This design was run with a modified .lib file in place of the original IHP SG13G2 PDK's. Gate delays, capacitances and power were changed (see the excerpt below), so these are not the results of the original IHP SG13G2. The PDK's .lef, .gds and wire RC files are unchanged.

===== src/rtl/uart_pkg.sv =====
`default_nettype none
// ============================================================================
// uart_pkg: state encodings, parity modes and parity helper shared by UART Rx/Tx
// Rev 1.0
// ============================================================================
package uart_pkg;

    localparam int PARITY_NONE    = 0;
    localparam int PARITY_EVEN    = 1;
    localparam int PARITY_ODD     = 2;
    localparam int MAX_DATA_WIDTH = 9;

    typedef enum logic [2:0] {
        ST_IDLE      = 3'd0,
        ST_START     = 3'd1,
        ST_DATA      = 3'd2,
        ST_PARITY    = 3'd3,
        ST_STOP      = 3'd4,
        ST_WAIT_IDLE = 3'd5
    } rx_state_t;

    // Expected parity bit; callers zero-extend narrower words to MAX_DATA_WIDTH.
    function automatic logic parity_bit(input logic [MAX_DATA_WIDTH-1:0] data,
                                        input int mode);
        return (^data) ^ (mode == PARITY_ODD);
    endfunction

endpackage
`default_nettype wire


===== src/rtl/uart_sync.sv =====
`default_nettype none
// ============================================================================
// uart_sync: flip-flop synchronizer chain, resets to the idle-high line level
// Rev 1.0
// ============================================================================
module uart_sync #(
    parameter int SYNC_STAGES = 3
) (
    input  logic clk,
    input  logic reset,
    input  logic async_in,
    output logic sync_out
);

    logic [SYNC_STAGES-1:0] r_chain;

    always_ff @(posedge clk or posedge reset) begin
        if (reset) begin
            r_chain <= '1;
        end else begin
            r_chain <= {r_chain[SYNC_STAGES-2:0], async_in};
        end
    end

    assign sync_out = r_chain[SYNC_STAGES-1];

endmodule
`default_nettype wire


===== src/rtl/uart_rx_param.sv =====
`default_nettype none
// ============================================================================
// uart_rx_param: parametrised UART receiver with ready/valid word output
// Rev 1.0
// ============================================================================
module uart_rx_param
    import uart_pkg::*;
#(
    parameter int DATA_WIDTH     = 8,
    parameter int CLOCKS_PER_BIT = 8,
    parameter int PARITY_MODE    = 1,
    parameter int STOP_BITS      = 1,
    parameter int SYNC_STAGES    = 3
) (
    input  logic                  clk,
    input  logic                  reset,
    input  logic                  serial_in,
    output logic [DATA_WIDTH-1:0] received_data,
    output logic                  data_is_valid,
    input  logic                  data_ready,
    output logic                  rx_error,
    output logic                  overrun,
    output logic                  rx_busy
);

    localparam int TICK_W = $clog2(CLOCKS_PER_BIT);
    localparam int BIT_W  = $clog2(DATA_WIDTH + 1);

    localparam logic [TICK_W-1:0] c_half_last = TICK_W'(CLOCKS_PER_BIT / 2 - 1);
    localparam logic [TICK_W-1:0] c_full_last = TICK_W'(CLOCKS_PER_BIT - 1);
    localparam logic [BIT_W-1:0]  c_data_last = BIT_W'(DATA_WIDTH - 1);
    localparam logic [BIT_W-1:0]  c_stop_last = BIT_W'(STOP_BITS - 1);

    logic                        w_line;
    logic                        w_stop_framing;
    logic [MAX_DATA_WIDTH-1:0]   w_par_data;

    rx_state_t                   r_state;
    logic [TICK_W-1:0]           r_tick;
    logic [BIT_W-1:0]            r_bit_cnt;
    logic [DATA_WIDTH-1:0]       r_shift;
    logic                        r_par_err;
    logic                        r_frm_err;

    uart_sync #(
        .SYNC_STAGES (SYNC_STAGES)
    ) u_sync (
        .clk      (clk),
        .reset    (reset),
        .async_in (serial_in),
        .sync_out (w_line)
    );

    always_comb begin
        w_par_data                 = '0;
        w_par_data[DATA_WIDTH-1:0] = r_shift;
    end

    // Framing state including the stop sample being taken this cycle.
    assign w_stop_framing = r_frm_err | ~w_line;

    always_ff @(posedge clk or posedge reset) begin
        if (reset) begin
            r_state       <= ST_IDLE;
            r_tick        <= '0;
            r_bit_cnt     <= '0;
            r_shift       <= '0;
            r_par_err     <= 1'b0;
            r_frm_err     <= 1'b0;
            received_data <= '0;
            data_is_valid <= 1'b0;
            rx_error      <= 1'b0;
            overrun       <= 1'b0;
            rx_busy       <= 1'b0;
        end else begin
            overrun <= 1'b0;

            if (data_is_valid && data_ready) begin
                data_is_valid <= 1'b0;
                rx_error      <= 1'b0;
            end

            case (r_state)
                ST_IDLE: begin
                    if (!w_line) begin
                        r_state <= ST_START;
                        r_tick  <= '0;
                        rx_busy <= 1'b1;
                    end
                end

                ST_START: begin
                    if (r_tick == c_half_last) begin
                        r_tick <= '0;
                        if (w_line) begin
                            r_state <= ST_IDLE;
                            rx_busy <= 1'b0;
                        end else begin
                            r_state   <= ST_DATA;
                            r_bit_cnt <= '0;
                            r_par_err <= 1'b0;
                            r_frm_err <= 1'b0;
                        end
                    end else begin
                        r_tick <= r_tick + 1'b1;
                    end
                end

                ST_DATA: begin
                    if (r_tick == c_full_last) begin
                        r_tick  <= '0;
                        r_shift <= {w_line, r_shift[DATA_WIDTH-1:1]};
                        if (r_bit_cnt == c_data_last) begin
                            r_bit_cnt <= '0;
                            r_state   <= (PARITY_MODE == PARITY_NONE) ? ST_STOP : ST_PARITY;
                        end else begin
                            r_bit_cnt <= r_bit_cnt + 1'b1;
                        end
                    end else begin
                        r_tick <= r_tick + 1'b1;
                    end
                end

                ST_PARITY: begin
                    if (r_tick == c_full_last) begin
                        r_tick    <= '0;
                        r_bit_cnt <= '0;
                        r_par_err <= (w_line != parity_bit(w_par_data, PARITY_MODE));
                        r_state   <= ST_STOP;
                    end else begin
                        r_tick <= r_tick + 1'b1;
                    end
                end

                ST_STOP: begin
                    if (r_tick == c_full_last) begin
                        r_tick    <= '0;
                        r_frm_err <= w_stop_framing;
                        if (r_bit_cnt == c_stop_last) begin
                            r_bit_cnt <= '0;
                            // A held word that is not leaving this cycle wins; the new one is lost.
                            if (!data_is_valid || data_ready) begin
                                received_data <= r_shift;
                                data_is_valid <= 1'b1;
                                rx_error      <= r_par_err | w_stop_framing;
                            end else begin
                                overrun <= 1'b1;
                            end
                            if (w_stop_framing) begin
                                r_state <= ST_WAIT_IDLE;
                            end else begin
                                r_state <= ST_IDLE;
                                rx_busy <= 1'b0;
                            end
                        end else begin
                            r_bit_cnt <= r_bit_cnt + 1'b1;
                        end
                    end else begin
                        r_tick <= r_tick + 1'b1;
                    end
                end

                ST_WAIT_IDLE: begin
                    if (w_line) begin
                        r_state <= ST_IDLE;
                        rx_busy <= 1'b0;
                    end
                end

                default: begin
                    r_state <= ST_IDLE;
                    r_tick  <= '0;
                    rx_busy <= 1'b0;
                end
            endcase
        end
    end

endmodule
`default_nettype wire


===== config.mk =====
export PLATFORM = ihp-sg13g2
export DESIGN_NAME = uart_rx_param
export DESIGN_NICKNAME = d
export VERILOG_FILES = /design/src/rtl/uart_pkg.sv /design/src/rtl/uart_sync.sv /design/src/rtl/uart_rx_param.sv
export SDC_FILE = /design/constraint.sdc
export NUM_CORES = 1
export LEC_CHECK = 0
export BUFFER_PORTS_ARGS = -buffer_cell sg13g2_buf_2
export CAP_MARGIN = 20
export CORE_MARGIN = 35
export CORE_UTILIZATION = 45
export CTS_CLUSTER_DIAMETER = 60
export CTS_CLUSTER_SIZE = 5
export DETAILED_ROUTE_END_ITERATION = 10
export LIB_FILES = /design/modified/sg13g2_stdcell_typ_1p20V_25C.lib
export SYNTH_ARGS = -nofsm -noshare
export SYNTH_HDL_FRONTEND = slang
export SYNTH_SLANG_ARGS = --single-unit

===== constraint.sdc =====
create_clock -name clk -period 1.55 [get_ports clk]
set_clock_uncertainty 0.05 [all_clocks]
set_input_delay 0.0775 -clock clk [delete_from_list [all_inputs] [get_ports clk]]
set_output_delay 0.0775 -clock clk [all_outputs]
set_load 0.01 [all_outputs]

===== ihp-sg13g2_excerpts/config.mk =====
# Some lines of ihp-sg13g2/config.mk
# A value set with ?= is a default, which the design's own settings replace.
export DONT_USE_CELLS += \
sg13g2_lgcp_1 \
sg13g2_sighold \
sg13g2_slgcp_1 \
sg13g2_dfrbp_2
export IO_PLACER_V ?= Metal2
export IO_PLACER_H ?= Metal3
export MIN_ROUTING_LAYER    ?= Metal2
export MAX_ROUTING_LAYER    ?= Metal5

===== ihp-sg13g2_excerpts/tech.lef =====
# Some lines of ihp-sg13g2/lef/sg13g2_tech.lef
LAYER Metal1
  TYPE ROUTING ;
  DIRECTION HORIZONTAL ;
  PITCH 0.42 ;
  WIDTH 0.16 ;
END Metal1
LAYER Metal2
  TYPE ROUTING ;
  DIRECTION VERTICAL ;
  PITCH 0.48 ;
  WIDTH 0.20 ;
END Metal2
LAYER Metal3
  TYPE ROUTING ;
  DIRECTION HORIZONTAL ;
  PITCH 0.42 ;
  WIDTH 0.20 ;
END Metal3
LAYER Metal4
  TYPE ROUTING ;
  DIRECTION VERTICAL ;
  PITCH 0.48 ;
  WIDTH 0.20 ;
END Metal4
LAYER Metal5
  TYPE ROUTING ;
  DIRECTION HORIZONTAL ;
  PITCH 0.42 ;
  WIDTH 0.20 ;
END Metal5
# Some lines of ihp-sg13g2/lef/sg13g2_stdcell.lef
SITE CoreSite
  CLASS CORE ;
  SIZE 0.48 BY 3.78 ;
END CoreSite

===== ihp-sg13g2_excerpts/setRC.tcl =====
# Some lines of ihp-sg13g2/setRC.tcl
# kohm/um and pF/um, for estimates until the routed wires are extracted.
set_layer_rc -layer Metal2 -resistance 2.53519E-03 -capacitance 1.69121E-04
set_layer_rc -layer Metal3 -resistance 1.54329E-03 -capacitance 1.82832E-04
set_layer_rc -layer Metal4 -resistance 6.31424E-04 -capacitance 1.66454E-04
set_layer_rc -layer Metal5 -resistance 6.84051E-04 -capacitance 8.57431E-05
set_wire_rc -signal -resistance 2.07259E-03 -capacitance 1.73072E-04
set_wire_rc -clock -resistance 2.48603E-03 -capacitance 1.44812E-04

===== ihp-sg13g2_excerpts/modified/cells.lib =====
/* modified .lib (not the original values) */
/* Excerpt of the modified library that the flow read. It holds, for a selection of cell families,
   the type with the most total area after synthesis of run 1. It also covers part of the worst
   setup path after synthesis of run 1. Some of that path's arcs have their delay table, with only
   the index points near the path's slews and loads. Of an arc's conditions, only those that set its
   delay on the path are kept. The other tables are samples, cut to their first index points. Other
   cells, attributes and tables are omitted. */
/* /design/modified/sg13g2_stdcell_typ_1p20V_25C.lib (modified) */
library (sg13g2_stdcell_typ_1p20V_25C) {
  delay_model : table_lookup;
  capacitive_load_unit (1,pf);
  leakage_power_unit : "1pW";
  time_unit : "1ns";
  voltage_unit : "1V";
  input_threshold_pct_fall : 50;
  input_threshold_pct_rise : 50;
  nom_voltage : 1.2;
  output_threshold_pct_fall : 50;
  output_threshold_pct_rise : 50;
  slew_lower_threshold_pct_fall : 20;
  slew_lower_threshold_pct_rise : 20;
  slew_upper_threshold_pct_fall : 80;
  slew_upper_threshold_pct_rise : 80;
  power_lut_template (POWER_7x7ds1) {
    variable_1 : input_transition_time;
    variable_2 : total_output_net_capacitance;
  }
  lu_table_template (TIMING_DELAY_7x7ds1) {
    variable_1 : input_net_transition;
    variable_2 : total_output_net_capacitance;
  }
  power_lut_template (passive_POWER_7x1ds1) {
    variable_1 : input_transition_time;
  }
  cell (sg13g2_a21oi_1) {
    area : 9.072;
    cell_leakage_power : 60.6728;
    pin (Y) {
      direction : "output";
      function : "!((A1*A2)+B1)";
      timing () {
        related_pin : "A1";
        timing_sense : negative_unate;
        timing_type : combinational;
        cell_rise (TIMING_DELAY_7x7ds1) {
          index_1 ("0.0186, 0.0966");
          index_2 ("0.001, 0.0234");
          values ( \
            "0.0347135, 0.13224", \
            "0.0537594, 0.15626" \
          );
        }
      }
    }
    pin (A1) {
      direction : "input";
      capacitance : 0.002381;
      rise_capacitance : 0.00235888;
      fall_capacitance : 0.00240312;
    }
    pin (A2) {
      direction : "input";
      capacitance : 0.0024091;
      rise_capacitance : 0.0024457;
      fall_capacitance : 0.0023725;
    }
    pin (B1) {
      direction : "input";
      capacitance : 0.00227385;
      rise_capacitance : 0.00232955;
      fall_capacitance : 0.00221815;
    }
  }
  cell (sg13g2_and2_1) {
    area : 9.072;
    cell_leakage_power : 103.208;
    pin (X) {
      direction : "output";
      function : "(A*B)";
      timing () {
        related_pin : "A";
        timing_sense : positive_unate;
        timing_type : combinational;
        cell_rise (TIMING_DELAY_7x7ds1) {
          index_1 ("0.0186, 0.0966");
          index_2 ("0.001, 0.0234");
          values ( \
            "0.0358006, 0.0729443", \
            "0.0531831, 0.0908523" \
          );
        }
      }
    }
    pin (A) {
      direction : "input";
      capacitance : 0.00256799;
      rise_capacitance : 0.00256981;
      fall_capacitance : 0.00256615;
    }
    pin (B) {
      direction : "input";
      capacitance : 0.00256148;
      rise_capacitance : 0.00261539;
      fall_capacitance : 0.00250757;
    }
  }
  cell (sg13g2_buf_16) {
    area : 45.36;
    cell_leakage_power : 1233;
    pin (X) {
      direction : "output";
      function : "A";
      timing () {
        related_pin : "A";
        timing_sense : positive_unate;
        timing_type : combinational;
        cell_rise (TIMING_DELAY_7x7ds1) {
          index_1 ("0.0186, 0.0966");
          index_2 ("0.001, 0.3744");
          values ( \
            "0.0358205, 0.0831629", \
            "0.0599104, 0.108017" \
          );
        }
      }
    }
    pin (A) {
      direction : "input";
      capacitance : 0.0126169;
      rise_capacitance : 0.0128285;
      fall_capacitance : 0.0124054;
    }
  }
  cell (sg13g2_dfrbpq_1) {
    area : 48.9888;
    cell_leakage_power : 275.679;
    pin (Q) {
      direction : "output";
      function : "IQ";
      timing () {
        related_pin : "CLK";
        timing_sense : non_unate;
        timing_type : rising_edge;
        cell_rise (TIMING_DELAY_7x7ds1) {
          index_1 ("0.0186, 0.0966, 0.174");
          index_2 ("0.001, 0.0234, 0.039");
          values ( \
            "0.121923, 0.172814, 0.2066", \
            "0.151229, 0.202568, 0.236445", \
            "0.171251, 0.222495, 0.256363" \
          );
        }
      }
    }
    pin (CLK) {
      direction : "input";
      capacitance : 0.00216035;
      rise_capacitance : 0.00231609;
      fall_capacitance : 0.00197865;
      internal_power () {
        rise_power (passive_POWER_7x1ds1) {
          index_1 ("0.0186, 0.0966, 0.174");
          values ( \
            "0.0157969, 0.0152445, 0.0152823" \
          );
        }
      }
    }
    pin (D) {
      direction : "input";
      capacitance : 0.0011073;
      rise_capacitance : 0.00109943;
      fall_capacitance : 0.00111518;
    }
    pin (RESET_B) {
      direction : "input";
      capacitance : 0.00396759;
      rise_capacitance : 0.00397534;
      fall_capacitance : 0.00396114;
    }
    ff (IQ,IQN) {
      clear : "RESET_B'";
      clocked_on : "CLK";
      next_state : "D";
    }
  }
  cell (sg13g2_inv_1) {
    area : 5.4432;
    cell_leakage_power : 51.6626;
    pin (Y) {
      direction : "output";
      function : "!(A)";
      timing () {
        related_pin : "A";
        timing_sense : negative_unate;
        timing_type : combinational;
        cell_rise (TIMING_DELAY_7x7ds1) {
          index_1 ("0.0186, 0.0966, 0.174");
          index_2 ("0.001, 0.0234");
          values ( \
            "0.0162461, 0.0670686", \
            "0.0314684, 0.100629", \
            "0.0390728, 0.127214" \
          );
        }
      }
    }
    pin (A) {
      direction : "input";
      capacitance : 0.0026954;
      rise_capacitance : 0.00274405;
      fall_capacitance : 0.00264677;
    }
  }
  cell (sg13g2_mux2_1) {
    area : 18.144;
    cell_leakage_power : 115.779;
    pin (X) {
      direction : "output";
      function : "(!S*A0)+(S*A1)";
      timing () {
        related_pin : "S";
        timing_sense : negative_unate;
        timing_type : combinational;
        when : "(A0 * !A1)";
        cell_fall (TIMING_DELAY_7x7ds1) {
          index_1 ("0.174, 0.3294, 0.6408");
          index_2 ("0.001, 0.0234");
          values ( \
            "0.14495, 0.194365", \
            "0.167836, 0.217322", \
            "0.201313, 0.250816" \
          );
        }
      }
      internal_power () {
        related_pin : "S";
        rise_power (POWER_7x7ds1) {
          index_1 ("0.0186, 0.0966");
          index_2 ("0.001, 0.0234, 0.039");
          values ( \
            "0.00835063, 0.00870078, 0.00872608", \
            "0.0082666, 0.00859899, 0.00865272" \
          );
        }
      }
    }
    pin (A0) {
      direction : "input";
      capacitance : 0.00214102;
      rise_capacitance : 0.00217372;
      fall_capacitance : 0.00210832;
    }
    pin (A1) {
      direction : "input";
      capacitance : 0.00222115;
      rise_capacitance : 0.00225371;
      fall_capacitance : 0.00218859;
    }
    pin (S) {
      direction : "input";
      capacitance : 0.00388874;
      rise_capacitance : 0.00392437;
      fall_capacitance : 0.0038531;
    }
  }
  cell (sg13g2_nand2_1) {
    area : 7.2576;
    cell_leakage_power : 56.0595;
    pin (Y) {
      direction : "output";
      function : "!(A*B)";
    }
    pin (A) {
      direction : "input";
      capacitance : 0.00202015;
      rise_capacitance : 0.00204935;
      fall_capacitance : 0.00199095;
    }
    pin (B) {
      direction : "input";
      capacitance : 0.00208468;
      rise_capacitance : 0.00216722;
      fall_capacitance : 0.00200214;
    }
  }
  cell (sg13g2_nand3_1) {
    area : 9.072;
    pin (Y) {
      direction : "output";
      function : "!(A*B*C)";
      timing () {
        related_pin : "C";
        timing_sense : negative_unate;
        timing_type : combinational;
        cell_fall (TIMING_DELAY_7x7ds1) {
          index_1 ("0.0186, 0.0966");
          index_2 ("0.001, 0.0234");
          values ( \
            "0.0320046, 0.107807", \
            "0.04642, 0.125307" \
          );
        }
      }
    }
    pin (A) {
      direction : "input";
      capacitance : 0.00201584;
      rise_capacitance : 0.00204102;
      fall_capacitance : 0.00199066;
    }
    pin (B) {
      direction : "input";
      capacitance : 0.00210664;
      rise_capacitance : 0.00218044;
      fall_capacitance : 0.00203285;
    }
    pin (C) {
      direction : "input";
      capacitance : 0.00208542;
      rise_capacitance : 0.00217017;
      fall_capacitance : 0.00200066;
    }
  }
  cell (sg13g2_nor2_1) {
    area : 7.2576;
    cell_leakage_power : 42.291;
    pin (Y) {
      direction : "output";
      function : "!(A+B)";
    }
    pin (A) {
      direction : "input";
      capacitance : 0.00249336;
      rise_capacitance : 0.00246999;
      fall_capacitance : 0.00251673;
    }
    pin (B) {
      direction : "input";
      capacitance : 0.00239363;
      rise_capacitance : 0.00245407;
      fall_capacitance : 0.00233318;
    }
  }
  cell (sg13g2_nor3_2) {
    area : 16.3296;
    pin (Y) {
      direction : "output";
      function : "!(A+B+C)";
      timing () {
        related_pin : "B";
        timing_sense : negative_unate;
        timing_type : combinational;
        cell_rise (TIMING_DELAY_7x7ds1) {
          index_1 ("0.0186, 0.0966");
          index_2 ("0.001, 0.0468, 0.078");
          values ( \
            "0.0536989, 0.223598, 0.337515", \
            "0.0740722, 0.247745, 0.362112" \
          );
        }
      }
    }
    pin (A) {
      direction : "input";
      capacitance : 0.00472295;
      rise_capacitance : 0.00466901;
      fall_capacitance : 0.00477689;
    }
    pin (B) {
      direction : "input";
      capacitance : 0.00471648;
      rise_capacitance : 0.00471512;
      fall_capacitance : 0.00471782;
    }
    pin (C) {
      direction : "input";
      capacitance : 0.00456892;
      rise_capacitance : 0.00470938;
      fall_capacitance : 0.00442844;
    }
  }
  cell (sg13g2_o21ai_1) {
    area : 9.072;
    cell_leakage_power : 88.648;
    pin (Y) {
      direction : "output";
      function : "!((A1+A2)*B1)";
      timing () {
        related_pin : "A1";
        timing_sense : negative_unate;
        timing_type : combinational;
        cell_rise (TIMING_DELAY_7x7ds1) {
          index_1 ("0.0186, 0.0966");
          index_2 ("0.001, 0.0234");
          values ( \
            "0.0441154, 0.147594", \
            "0.0629299, 0.168981" \
          );
        }
      }
    }
    pin (A1) {
      direction : "input";
      capacitance : 0.00320297;
      rise_capacitance : 0.00329097;
      fall_capacitance : 0.00311497;
    }
    pin (A2) {
      direction : "input";
      capacitance : 0.00317357;
      rise_capacitance : 0.00335116;
      fall_capacitance : 0.00299598;
    }
    pin (B1) {
      direction : "input";
      capacitance : 0.00304915;
      rise_capacitance : 0.00313464;
      fall_capacitance : 0.00296366;
    }
  }
  cell (sg13g2_or3_1) {
    area : 12.7008;
    cell_leakage_power : 120.704;
    pin (X) {
      direction : "output";
      function : "(A+B+C)";
      timing () {
        related_pin : "A";
        timing_sense : positive_unate;
        timing_type : combinational;
        cell_rise (TIMING_DELAY_7x7ds1) {
          index_1 ("0.0186, 0.0966, 0.174");
          index_2 ("0.001, 0.0234");
          values ( \
            "0.0387338, 0.0793182", \
            "0.0632652, 0.104086", \
            "0.0799434, 0.12142" \
          );
        }
      }
    }
    pin (A) {
      direction : "input";
      capacitance : 0.00246452;
      rise_capacitance : 0.00247457;
      fall_capacitance : 0.00245448;
    }
    pin (B) {
      direction : "input";
      capacitance : 0.00240125;
      rise_capacitance : 0.00243616;
      fall_capacitance : 0.00236634;
    }
    pin (C) {
      direction : "input";
      capacitance : 0.00228293;
      rise_capacitance : 0.00237442;
      fall_capacitance : 0.00219144;
    }
  }
  cell (sg13g2_xnor2_1) {
    area : 14.5152;
    cell_leakage_power : 140.232;
    pin (Y) {
      direction : "output";
      function : "!(A^B)";
      timing () {
        related_pin : "A";
        timing_sense : non_unate;
        timing_type : combinational;
        cell_rise (TIMING_DELAY_7x7ds1) {
          index_1 ("0.0186, 0.0966, 0.174");
          index_2 ("0.001, 0.0234");
          values ( \
            "0.0511323, 0.17523", \
            "0.0770215, 0.205468", \
            "0.0931044, 0.231585" \
          );
        }
      }
      internal_power () {
        related_pin : "B";
        rise_power (POWER_7x7ds1) {
          index_1 ("0.0186, 0.0966");
          index_2 ("0.001, 0.0234, 0.039");
          values ( \
            "0.00882967, 0.00879298, 0.00859265", \
            "0.00845539, 0.00863038, 0.00858786" \
          );
        }
      }
    }
    pin (A) {
      direction : "input";
      capacitance : 0.00427256;
      rise_capacitance : 0.00429778;
      fall_capacitance : 0.00424734;
    }
    pin (B) {
      direction : "input";
      capacitance : 0.00386712;
      rise_capacitance : 0.0038833;
      fall_capacitance : 0.00385093;
    }
  }
}

Results with the modified .lib:
Yosys cells after proc, flatten, opt, wreduce, memory -nomap -nowiden
Cells that the tools add are included.
{ "word_totals": {"regBits": 35, "in_bits": 4, "out_inout_bits": 12, "wordCells": 107} }
{ "classes": {"n_addsub": 2, "n_eq_ne": 19, "n_mux": 50, "bitwise": 5, "n_reduce_logical": 19} }
{ "ops": {"columns": ["operator", "n"], "rows": [
  ["$mux W3", 12],
  ["$mux W4", 7],
  ["$mux W1", 24],
  ["$ne A2 B2 Y1 const B", 9],
  ["$pmux W3 S6", 1],
  ["$pmux W4 S4", 1],
  ["$pmux W3 S4", 1],
  ["$reduce_and A4 Y1", 3],
  ["$reduce_and A6 Y1", 2],
  ["$eq A3 B2 Y1 const B", 3],
  ["$eq A3 B3 Y1 const B", 3],
  ["$reduce_xor A9 Y1", 1],
  ["$reduce_and A8 Y1", 1],
  ["$pmux W1 S5", 1],
  ["$add A4 B1 Y4 const B", 1],
  ["$eq A4 B3 Y1 const B", 1],
  ["$logic_not A4 Y1", 1],
  ["$pmux W1 S2", 2],
  ["$reduce_and A2 Y1", 2],
  ["$reduce_bool A2 Y1", 2],
  ["$reduce_bool A4 Y1", 1],
  ["$add A3 B1 Y3 const B", 1],
  ["$eq A3 B1 Y1 const B", 1],
  ["$logic_not A3 Y1", 1],
  ["other kinds (10)", 13]
]} }

Logic depth before layout (Yosys ltp)
Gate-level depths: netlist of run 1.
{ "depth": {"word_depth": 7, "mapped_depth": 7} }

Modules after synthesis
A second synthesis of run 1 with hierarchy kept.
{ "hier_totals": {"hier_cells": 188, "area_unflattened_um2": 3449.1} }
{ "modules_own_cells": {"columns": ["mod", "n_inst", "cells_per_inst", "area_per_inst_um2"], "rows": [
  ["uart_rx_param", 1, 182, 3269.5],
  ["uart_sync", 1, 6, 179.6]
]} }

Worst setup path before layout of run 1
No wires, ideal clock.
{ "synth_path": {"path_kind": "reg-to-reg", "start": "register r_tick[2]", "end": "register r_shift[7]", "setup_time_ns": 0.093, "t_arrival_ns": 0.595, "required_ns": 1.407, "path_slack_ns": 0.813, "stages_incl_launch_ff": 5, "n_path_buf": 1, "period_less_slack_ns": 0.737, "cell_sequence": "dfrbpq_1 > buf_16 > nand3_1 > nor3_2 > mux2_1"} }
{ "synth_via": {"elab_chain_len": 2} }
{ "synth_rtl": {"columns": ["element", "line_no", "source"], "rows": [
  ["from (decl)", "uart_rx_param.sv:39", "logic [TICK_W-1:0] r_tick;"],
  ["from (signal assigned)", "uart_rx_param.sv:105", "r_tick <= r_tick + 1'b1;"],
  ["from (signal assigned)", "uart_rx_param.sv:120", "r_tick <= r_tick + 1'b1;"],
  ["from (signal assigned)", "uart_rx_param.sv:131", "r_tick <= r_tick + 1'b1;"],
  ["$eq A3 B3 Y1", "uart_rx_param.sv:110", "if (r_tick == c_full_last) begin"],
  ["$reduce_and A2 Y1 (no source line)", null, null],
  ["to (signal assigned)", "uart_rx_param.sv:112", "r_shift <= {w_line, r_shift[DATA_WIDTH-1:1]};"],
  ["to (decl)", "uart_rx_param.sv:41", "logic [DATA_WIDTH-1:0] r_shift;"]
]} }
Every way passes these cells.
A chain may end at the register's enable or synchronous reset.

Worst setup path after layout of run 1
{ "layout_path": {"start": "register r_bit_cnt[0]", "end": "register received_data[0]"} }
{ "layout_via": {"elab_chain_len": 2} }
{ "layout_rtl": {"columns": ["element", "line_no", "source"], "rows": [
  ["from (decl)", "uart_rx_param.sv:40", "logic [BIT_W-1:0] r_bit_cnt;"],
  ["from (signal assigned)", "uart_rx_param.sv:117", "r_bit_cnt <= r_bit_cnt + 1'b1;"],
  ["from (signal assigned)", "uart_rx_param.sv:156", "r_bit_cnt <= r_bit_cnt + 1'b1;"],
  ["$logic_not A4 Y1", "uart_rx_param.sv:139", "if (r_bit_cnt == c_stop_last) begin"],
  ["$reduce_and A4 Y1 (no source line)", null, null],
  ["to (signal assigned)", "uart_rx_param.sv:143", "received_data <= r_shift;"],
  ["to (decl)", "uart_rx_param.sv:18", "output logic [DATA_WIDTH-1:0] received_data,"]
]} }
Every way passes these cells.

Use of the excerpt's cells after synthesis of run 1
{ "synth_cell_usage": {"columns": ["cell_type", "n", "area_um2"], "rows": [
  ["dfrbpq_1", 35, 1714.6],
  ["mux2_1", 16, 290.3],
  ["xnor2_1", 10, 145.2],
  ["o21ai_1", 15, 136.1],
  ["nor2_1", 18, 130.6],
  ["buf_16", 2, 90.7],
  ["nand2_1", 12, 87.1],
  ["a21oi_1", 9, 81.6],
  ["inv_1", 11, 59.9],
  ["and2_1", 6, 54.4],
  ["or3_1", 3, 38.1],
  ["nand3_1", 4, 36.3],
  ["nor3_2", 1, 16.3],
  ["types not in the excerpt (19)", 52, 605.8],
  ["total", 194, 3487.0]
]} }

Worst setup path after synthesis of run 1, arc by arc
No wires, ideal clock.
{ "synth_launch": {"path_kind": "reg-to-reg", "launch_clk_at_ns": 0.0000} }
{ "synth_arcs": {"columns": ["cell_type", "arc", "edges", "in_slew_ns", "fanout", "load_cap_pF", "arc_delay_ns"], "rows": [
  ["dfrbpq_1", "CLK->Q", "rise->rise", 0.0000, 2, 0.0154, 0.1477],
  ["buf_16", "A->X", "rise->rise", 0.0566, 10, 0.0258, 0.0507],
  ["nand3_1", "C->Y", "rise->fall", 0.0142, 4, 0.0119, 0.0680],
  ["nor3_2", "B->Y", "fall->rise", 0.0671, 8, 0.0314, 0.1807],
  ["mux2_1", "S->X", "rise->fall", 0.1907, 1, 0.0011, 0.1477]
]} }
{ "synth_capture": {"t_arrival_ns": 0.5948, "required_ns": 1.4074, "path_slack_ns": 0.8126} }

Results with the modified .lib:
==> results.ini, run 1 <==
[route]
wl_metal2_mm = 3.05
drc = 0
drt_wl_total_mm = 5.99
drt_iter0_markers = 80
vias = 1530
wl_per_cell_um = 26.3
dr_wl_metal4_um = 207
dr_wl_metal3_mm = 2.73
antenna_left = 0
maxUsedRoutingLayer = Metal4
via_per_inst = 6.71
first_pass_iters = 4

[timing]
slew_headroom_pct = 89.0
fin_setup_tns_ns = 0
rsz0062_at_grt = no
setup_viol = 0
slew_viol_final = 0
hold_viol = 0
drv_fanout = 0
fmax_mhz = 1040
layout_min_cycle_time_ns = 0.958
min_period_over_period_pct = 61.8
worst_pin_slew_ns = 0.275

[setup_path]
worstRegToRegCells = 4
reg2reg_from = r_bit_cnt[0]
r2r-end = received_data[0]
critical-path-top-delay-family = simple AND/OR/NAND/NOR gates
arrival_ns = 0.95
required_ns = 1.54
end_kind = flop
cp-start-kind = flop
worst_path_largest_cell_delay_ns = 0.22
cp_max_fo = 6
slowest_stage = nand4_1
crit_type = flop to flop
worstPathCellList = nor4_2 > nand4_1 > buf_1 > mux2_1
r2r_slack_ns = 0.59
cp.depth = 4
path_buf_inv = 1

[logic_synthesis]
ys_top_cells_by_area = dfrbpq_1 49%, mux2_1 8.3%, xnor2_1 4.2%
synth_area_per_cell_sq_um = 18.0
synth_area_leader_cell = dfrbpq_1
yosysSeqAreaShare_pct = 49.2
synthCells = 194
synth_top_area_share_pct = 49.2
ys_warn_count = 1
synth_nets = 198
synth_area_sq_um = 3490
ys_types = 32
ys.flop_type = dfrbpq_1
ys_ff_latch = 35

[status]
status = completed

[cells_and_area]
syn2layout_area_growth_pct = 6.56
diodes = 0
layout_commonest_cell = dfrbpq_1
final_nets = 229
fillCellCount = 413
final_cell_mix = 35 x dfrbpq_1, 20 x buf_2, 18 x nor2_1
fin_area_sq_um = 3720
seq_area_sq_um = 1710
multi_input_area_sq_um = 1500
drive_above_1_share_pct = 15.4

[floorplan]
rows = 22
die_w_um = 158
core_area_sq_um = 7300
die_h_um = 158
initial_core_util_pct = 47.7
ios = 16
tap_cells = 0
dieArea_sq_um = 25000

[job]
maxCapViolCount = 0

[clocking]
clock_latency_ns = 0.13
htreeDepth = 3
postCtsSetupBuffers = 0
ctsResizeCount = 0
cts_made_buffers = 9
clk_pin_slew_worst_paths_ns = 0.02
cts_tree = built
cts_buffer_depth = 2
ctsHoldBuffers = 1
cts.sinks = 35
root_buffer = buf_4

[place]
place.port_buffers = 15
dp_hpwl_mm = 4.62
dpl-instance-area_sq_um = 3520
gp_congestion = 0.495

[min_path]
worstHoldPathType = input port to flop
hp-start = data_ready
min_to = data_is_valid
min_path_cells = 3

[pwr]
ir_drop_uv = 5870
p_leak_nw = 127
power.density_nw_per_um2 = 926

[grt]
grt_pass1_vias = 1460
grt_overflow = 0
grt_pass1_wl_mm = 9.37
grt_use_total_pct = 3.36
antenna_found_initial = 0
grt_max_degree = 9

==> Yosys cell counts, types with 3 or more instances <==
master    number
dfrbpq_1      35
nor2_1        18
mux2_1        16
o21ai_1       15
nand2_1       12
inv_1         11
xnor2_1       10
a21oi_1        9
a22oi_1        6
and2_1         6
nor3_1         6
nand4_1        5
a21o_1         4
nand2b_1       4
nand3_1        4
a221oi_1       3
buf_2          3
nor2b_1        3
or3_1          3
==> flip-flops by register name, summed over array words and instances (netlist names) <==
signal          count
rx_busy             1
r_par_err           1
r_shift             8
r_tick              3
rx_error            1
overrun             1
r_frm_err           1
r_bit_cnt           4
data_is_valid       1
u_sync.r_chain      3
r_state             3
received_data       8
==> worst register-to-register path: stages, from the launching register on <==
cell and delay (ns):
dfrbpq_1 0.16, nor4_2 0.21, nand4_1 0.22, buf_1 0.11, mux2_1 0.11
==> per-layer routing <==
layer,global-route usage [%],vias up
Metal1,-,767
Metal2,8.34,713
Metal3,5.42,50
Metal4,0,0
Metal5,0,-
==> power breakdown <==
part / internal (mW) / total, mW / switching [mW]
clock network: 0.304 / 0.483 / 0.179
registers: 2.03 / 2.12 / 0.0911
logic: 0.421 / 0.837 / 0.416
==> layout make-up <==
cell class | instances | share of cell area [%]
Clock buffer | 14 | 4.74
Inverter | 12 | 1.81
Multi-Input combinational cell | 136 | 40.3
Sequential cell | 35 | 46.1
Timing Repair Buffer | 31 | 7.03
==> worst max-delay path by stage <==
stage	slack [ns]	startpoint	end
5_1_grt	0.51	r_bit_cnt[0]	received_data[0]
3_3_place_gp	0.65	r_bit_cnt[0]	received_data[6]
4_1_cts	0.58	r_bit_cnt[0]	received_data[0]
2_1_floorplan	0.81	r_tick[2]	r_shift[7]
6_report	0.59	r_bit_cnt[0]	received_data[0]
3_5_place_dp	0.58	r_bit_cnt[0]	received_data[0]
==> logic make-up (layout without fill, tap and decap cells) <==
kind of cell	after synthesis	count (layout)	synth area share, %
and+or+nand+nor	73	73	19.6
DFF	35	35	49.2
buffers and inverters	23	57	7.91
muxes	16	16	8.33
AOI/OAI and AO/OA	37	37	10.8
xor gates and xnor gates	10	10	4.16
==> metrics by stage <==
stage          utilization (%)  cells  total power, mW  hold WS, ns  setup WS (ns)
2_1_floorplan                -    194             2.91       0.0662          0.813
3_3_place_gp              48.2    213             2.93       0.0967          0.653
3_5_place_dp              48.2    213             2.96       0.0938          0.582
4_1_cts                   50.9    228             3.44       0.0236          0.575
5_1_grt                   50.9    228             3.57       0.0180          0.508
6_report                  50.9    228             3.44       0.0222          0.592
No activity file was read; power rests on OpenSTA's default activity.
==> run 2, diff against run 1 <==
--- a/config.mk
+++ b/config.mk
@@ -5,6 +5,7 @@
 export SDC_FILE = /design/constraint.sdc
 export NUM_CORES = 1
 export LEC_CHECK = 0
+export ABC_AREA = 1
 export BUFFER_PORTS_ARGS = -buffer_cell sg13g2_buf_2
 export CAP_MARGIN = 20
 export CORE_MARGIN = 35
@@ -13,6 +14,7 @@
 export CTS_CLUSTER_SIZE = 5
 export DETAILED_ROUTE_END_ITERATION = 10
 export LIB_FILES = /design/modified/sg13g2_stdcell_typ_1p20V_25C.lib
+export PLACE_DENSITY = 0.67
 export SYNTH_ARGS = -nofsm -noshare
 export SYNTH_HDL_FRONTEND = slang
 export SYNTH_SLANG_ARGS = --single-unit
==> constraint.sdc (replaced) <==
create_clock -name clk -period 0.8 [get_ports clk]
set_clock_uncertainty 0.05 [all_clocks]
set_input_delay 0.04 -clock clk [delete_from_list [all_inputs] [get_ports clk]]
set_output_delay 0.04 -clock clk [all_outputs]
set_load 0.01 [all_outputs]
Results with the modified .lib:
==> results.ini, run 2 <==
[status]
status = completed

[route]
antenna_left = 0  ; unchanged
wl_per_cell_um = 18.1  ; -31%
first_pass_iters = 4  ; unchanged
drt_iter0_markers = 63  ; -21%
via_per_inst = 5.41  ; -19%
drt_wl_total_mm = 4.90  ; -18%
drc = 0  ; unchanged
vias = 1466  ; -4.2%

[grt]
globalRoutemetal4Util_pct = 0  ; unchanged
grt_max_degree = 9  ; unchanged
grt_use_total_pct = 2.97  ; -0.39 points
metal2_usage_pct = 6.77  ; -1.6 points
grt_pass1_wl_mm = 8.17  ; -13%
grt_overflow = 0  ; unchanged
metal3_usage_pct = 5.25  ; -0.17 points
busiest_layer = Metal2
antenna_found_initial = 0  ; unchanged
grt_pass1_vias = 1517  ; +3.9%

[place]
dp.cells = 255  ; +20%
place.port_buffers = 15  ; unchanged
dp_hpwl_mm = 3.84  ; -17%
gp_congestion = 0.493  ; -0.57%

[floorplan]
dieArea_sq_um = 24300  ; -2.9%
tap_cells = 0  ; unchanged
ios = 16  ; unchanged
core_area_sq_um = 6780  ; -7.2%
die_h_um = 156  ; -1.4%
rows = 21  ; -4.5%
die_w_um = 156  ; -1.4%
initial_core_util_pct = 48.8  ; +1.1 points

[cells_and_area]
syn2layout_area_growth_pct = 10.4
layout_commonest_cell = nand2_1
fillCellCount = 389  ; -5.8%
final_nets = 272  ; +19%
final_cell_mix = 83 x nand2_1, 35 x dfrbpq_1, 33 x inv_1
multi_input_area_sq_um = 1280  ; -15%
top_regs = r_shift: 8 flops, received_data: 8 flops, r_bit_cnt: 4 flops
layout.cells.non_filler = 271  ; +19%
diodes = 0  ; unchanged
seq_area_sq_um = 1710  ; unchanged
drive_above_1_share_pct = 15.1  ; -0.22 points

[pwr]
netSwitchingPower_mw = 1.07  ; +56%
clock_power_share_pct = 15.1  ; +1.1 points
power_frac_comb_pct = 20.1  ; -4.2 points
p_int_mw = 5.06  ; +84%
p_leak_nw = 114  ; -11%
p_seq_share_pct = 64.8  ; +3.2 points
switching_share_pct = 17.5  ; -2.4 points
ir_drop_uv = 13000  ; +120%
power.density_nw_per_um2 = 1680  ; +81%

[setup_path]
required_ns = 0.78  ; -0.76 ns
cp-start-kind = flop
cp_max_fo = 8  ; +2
arrival_ns = 0.70  ; -0.25 ns
end_kind = flop
crit_type = flop to flop

[clocking]
cts.sinks = 35  ; unchanged
ctsResizeCount = 0  ; unchanged
cts_made_buffers = 9  ; unchanged
cts_buffer_depth = 2  ; unchanged
htreeDepth = 3  ; unchanged
cts_tree = built
clk_pin_slew_worst_paths_ns = 0.02  ; about the same
root_buffer = buf_4
clock_latency_ns = 0.13  ; about the same

[timing]
fin_setup_tns_ns = 0  ; unchanged
drv_fanout = 0  ; unchanged
min_period_over_period_pct = 90.5  ; +29 points
slew_headroom_pct = 94.3  ; +5.3 points
rsz0062_at_grt = no
setup_viol = 0  ; unchanged
layout_min_cycle_time_ns = 0.724  ; -0.234 ns
hold_viol = 0  ; unchanged
worst_pin_slew_ns = 0.143  ; -0.133 ns
fmax_mhz = 1380  ; +32%
slew_viol_final = 0  ; unchanged

[logic_synthesis]
synth_top_area_share_pct = 51.8  ; +2.6 points
synth_area_leader_cell = dfrbpq_1
ys.flop_type = dfrbpq_1
synth_nets = 235  ; +19%
ys_ff_latch = 35  ; unchanged
synth_area_sq_um = 3310  ; -5.1%
yosys-top-cells-count = 83 x nand2_1, 35 x dfrbpq_1, 33 x inv_1
ys_types = 22  ; -31%
ys_top_cells_by_area = dfrbpq_1 52%, nand2_1 18%, o21ai_1 8.2%
synth_most_common_cell = nand2_1
yosysSeqAreaShare_pct = 51.8  ; +2.6 points
synthCells = 231  ; +19%
synth_area_per_cell_sq_um = 14.3  ; -20%
ys_warn_count = 1  ; unchanged

[min_path]
worstHoldPathType = input port to asynchronous set/reset pin

[job]
maxCapViolCount = 0  ; unchanged

[run 2: changes by cell type after synthesis, moves of 5 or more]
cell     before  now
o21ai_1      15   30
xnor2_1      10    1
nand2_1      12   83
mux2_1       16    0
nor2_1       18    1
and2_1        6    1
a21oi_1       9    0
nand3_1       4   19
inv_1        11   33
nor3_1        6    0
[run 2: per-stage QoR]
stage	hold slack, ns	area (sq um)	setup WS, ns	power [mW]	utilization [%]
2_1_floorplan	0.0287	3310	0.169	4.99	-
3_3_place_gp	0.0648	3450	0.106	5.21	50.8
4_1_cts	0.0958	3650	0.0741	6.17	53.9
6_report	0.0921	3650	0.0761	6.13	53.9
5_1_grt	0.0998	3650	0.00394	6.43	53.9
3_5_place_dp	0.0655	3450	0.0844	5.22	50.8
[run 2: what timing repair did]
action,4_1_cts,5_1_grt
setup buffers,0,0
hold endpoints to repair,3,0
hold buffers,2,0
[run 2: kinds of logic (layout without fill, tap and decap cells)]
group	after synthesis	in the layout	synth area share, %
buffers and inverters	42	82	9.54
xor gates and xnor gates	1	1	0.439
AOI/OAI and AO/OA	32	32	8.88
and+or+nand+nor	121	121	29.3
DFF	35	35	51.8
[run 2: area by class of cell]
class                   instances  area share (%)
inverters                      37            5.71
clock buffers                  14            4.82
multi-input cells             154            35.0
repair buffers                 31            7.55
flip-flops and latches         35            46.9
[run 2: final timing paths]
check | start | to | slack (ns) | cells after the start
setup / recovery | r_tick[0] | received_data[7] | 0.08 | 7
hold / removal | reset | r_tick[2] | 0.09 | 2
setup reg to reg | r_tick[0] | received_data[7] | 0.08 | 7
hold reg to reg | u_sync.r_chain[1] | u_sync.r_chain[2] | 0.10 | 0
max in group asynchronous | reset | received_data[0] | 0.42 | 4
min in group clk | u_sync.r_chain[1] | u_sync.r_chain[2] | 0.10 | 0
[run 2: per-layer routing]
layer   vias to the layer above  wire, um
Metal5                        -         0
Metal4                        0        40
Metal3                       11      2330
Metal2                      624      2530
Metal1                      831         -
[run 2: power by group through the flow]
stage / clock, mW / combinational [mW] / sequential [mW]
after floorplan: 0 / 1.02 / 3.97
after global placement: 0 / 1.22 / 3.99
after detailed placement: 0 / 1.23 / 3.99
after CTS: 0.952 / 1.24 / 3.97
after global routing: 1.02 / 1.42 / 3.99
final: 0.925 / 1.24 / 3.97
[run 2: worst max-delay path: stages, from the launching register on]
cell and delay [ns]:
dfrbpq_1 0.15, nand2_1 0.04, inv_1 0.04, nand2_1 0.05, inv_1 0.05, nand4_1 0.12
buf_2 0.09, o21ai_1 0.05
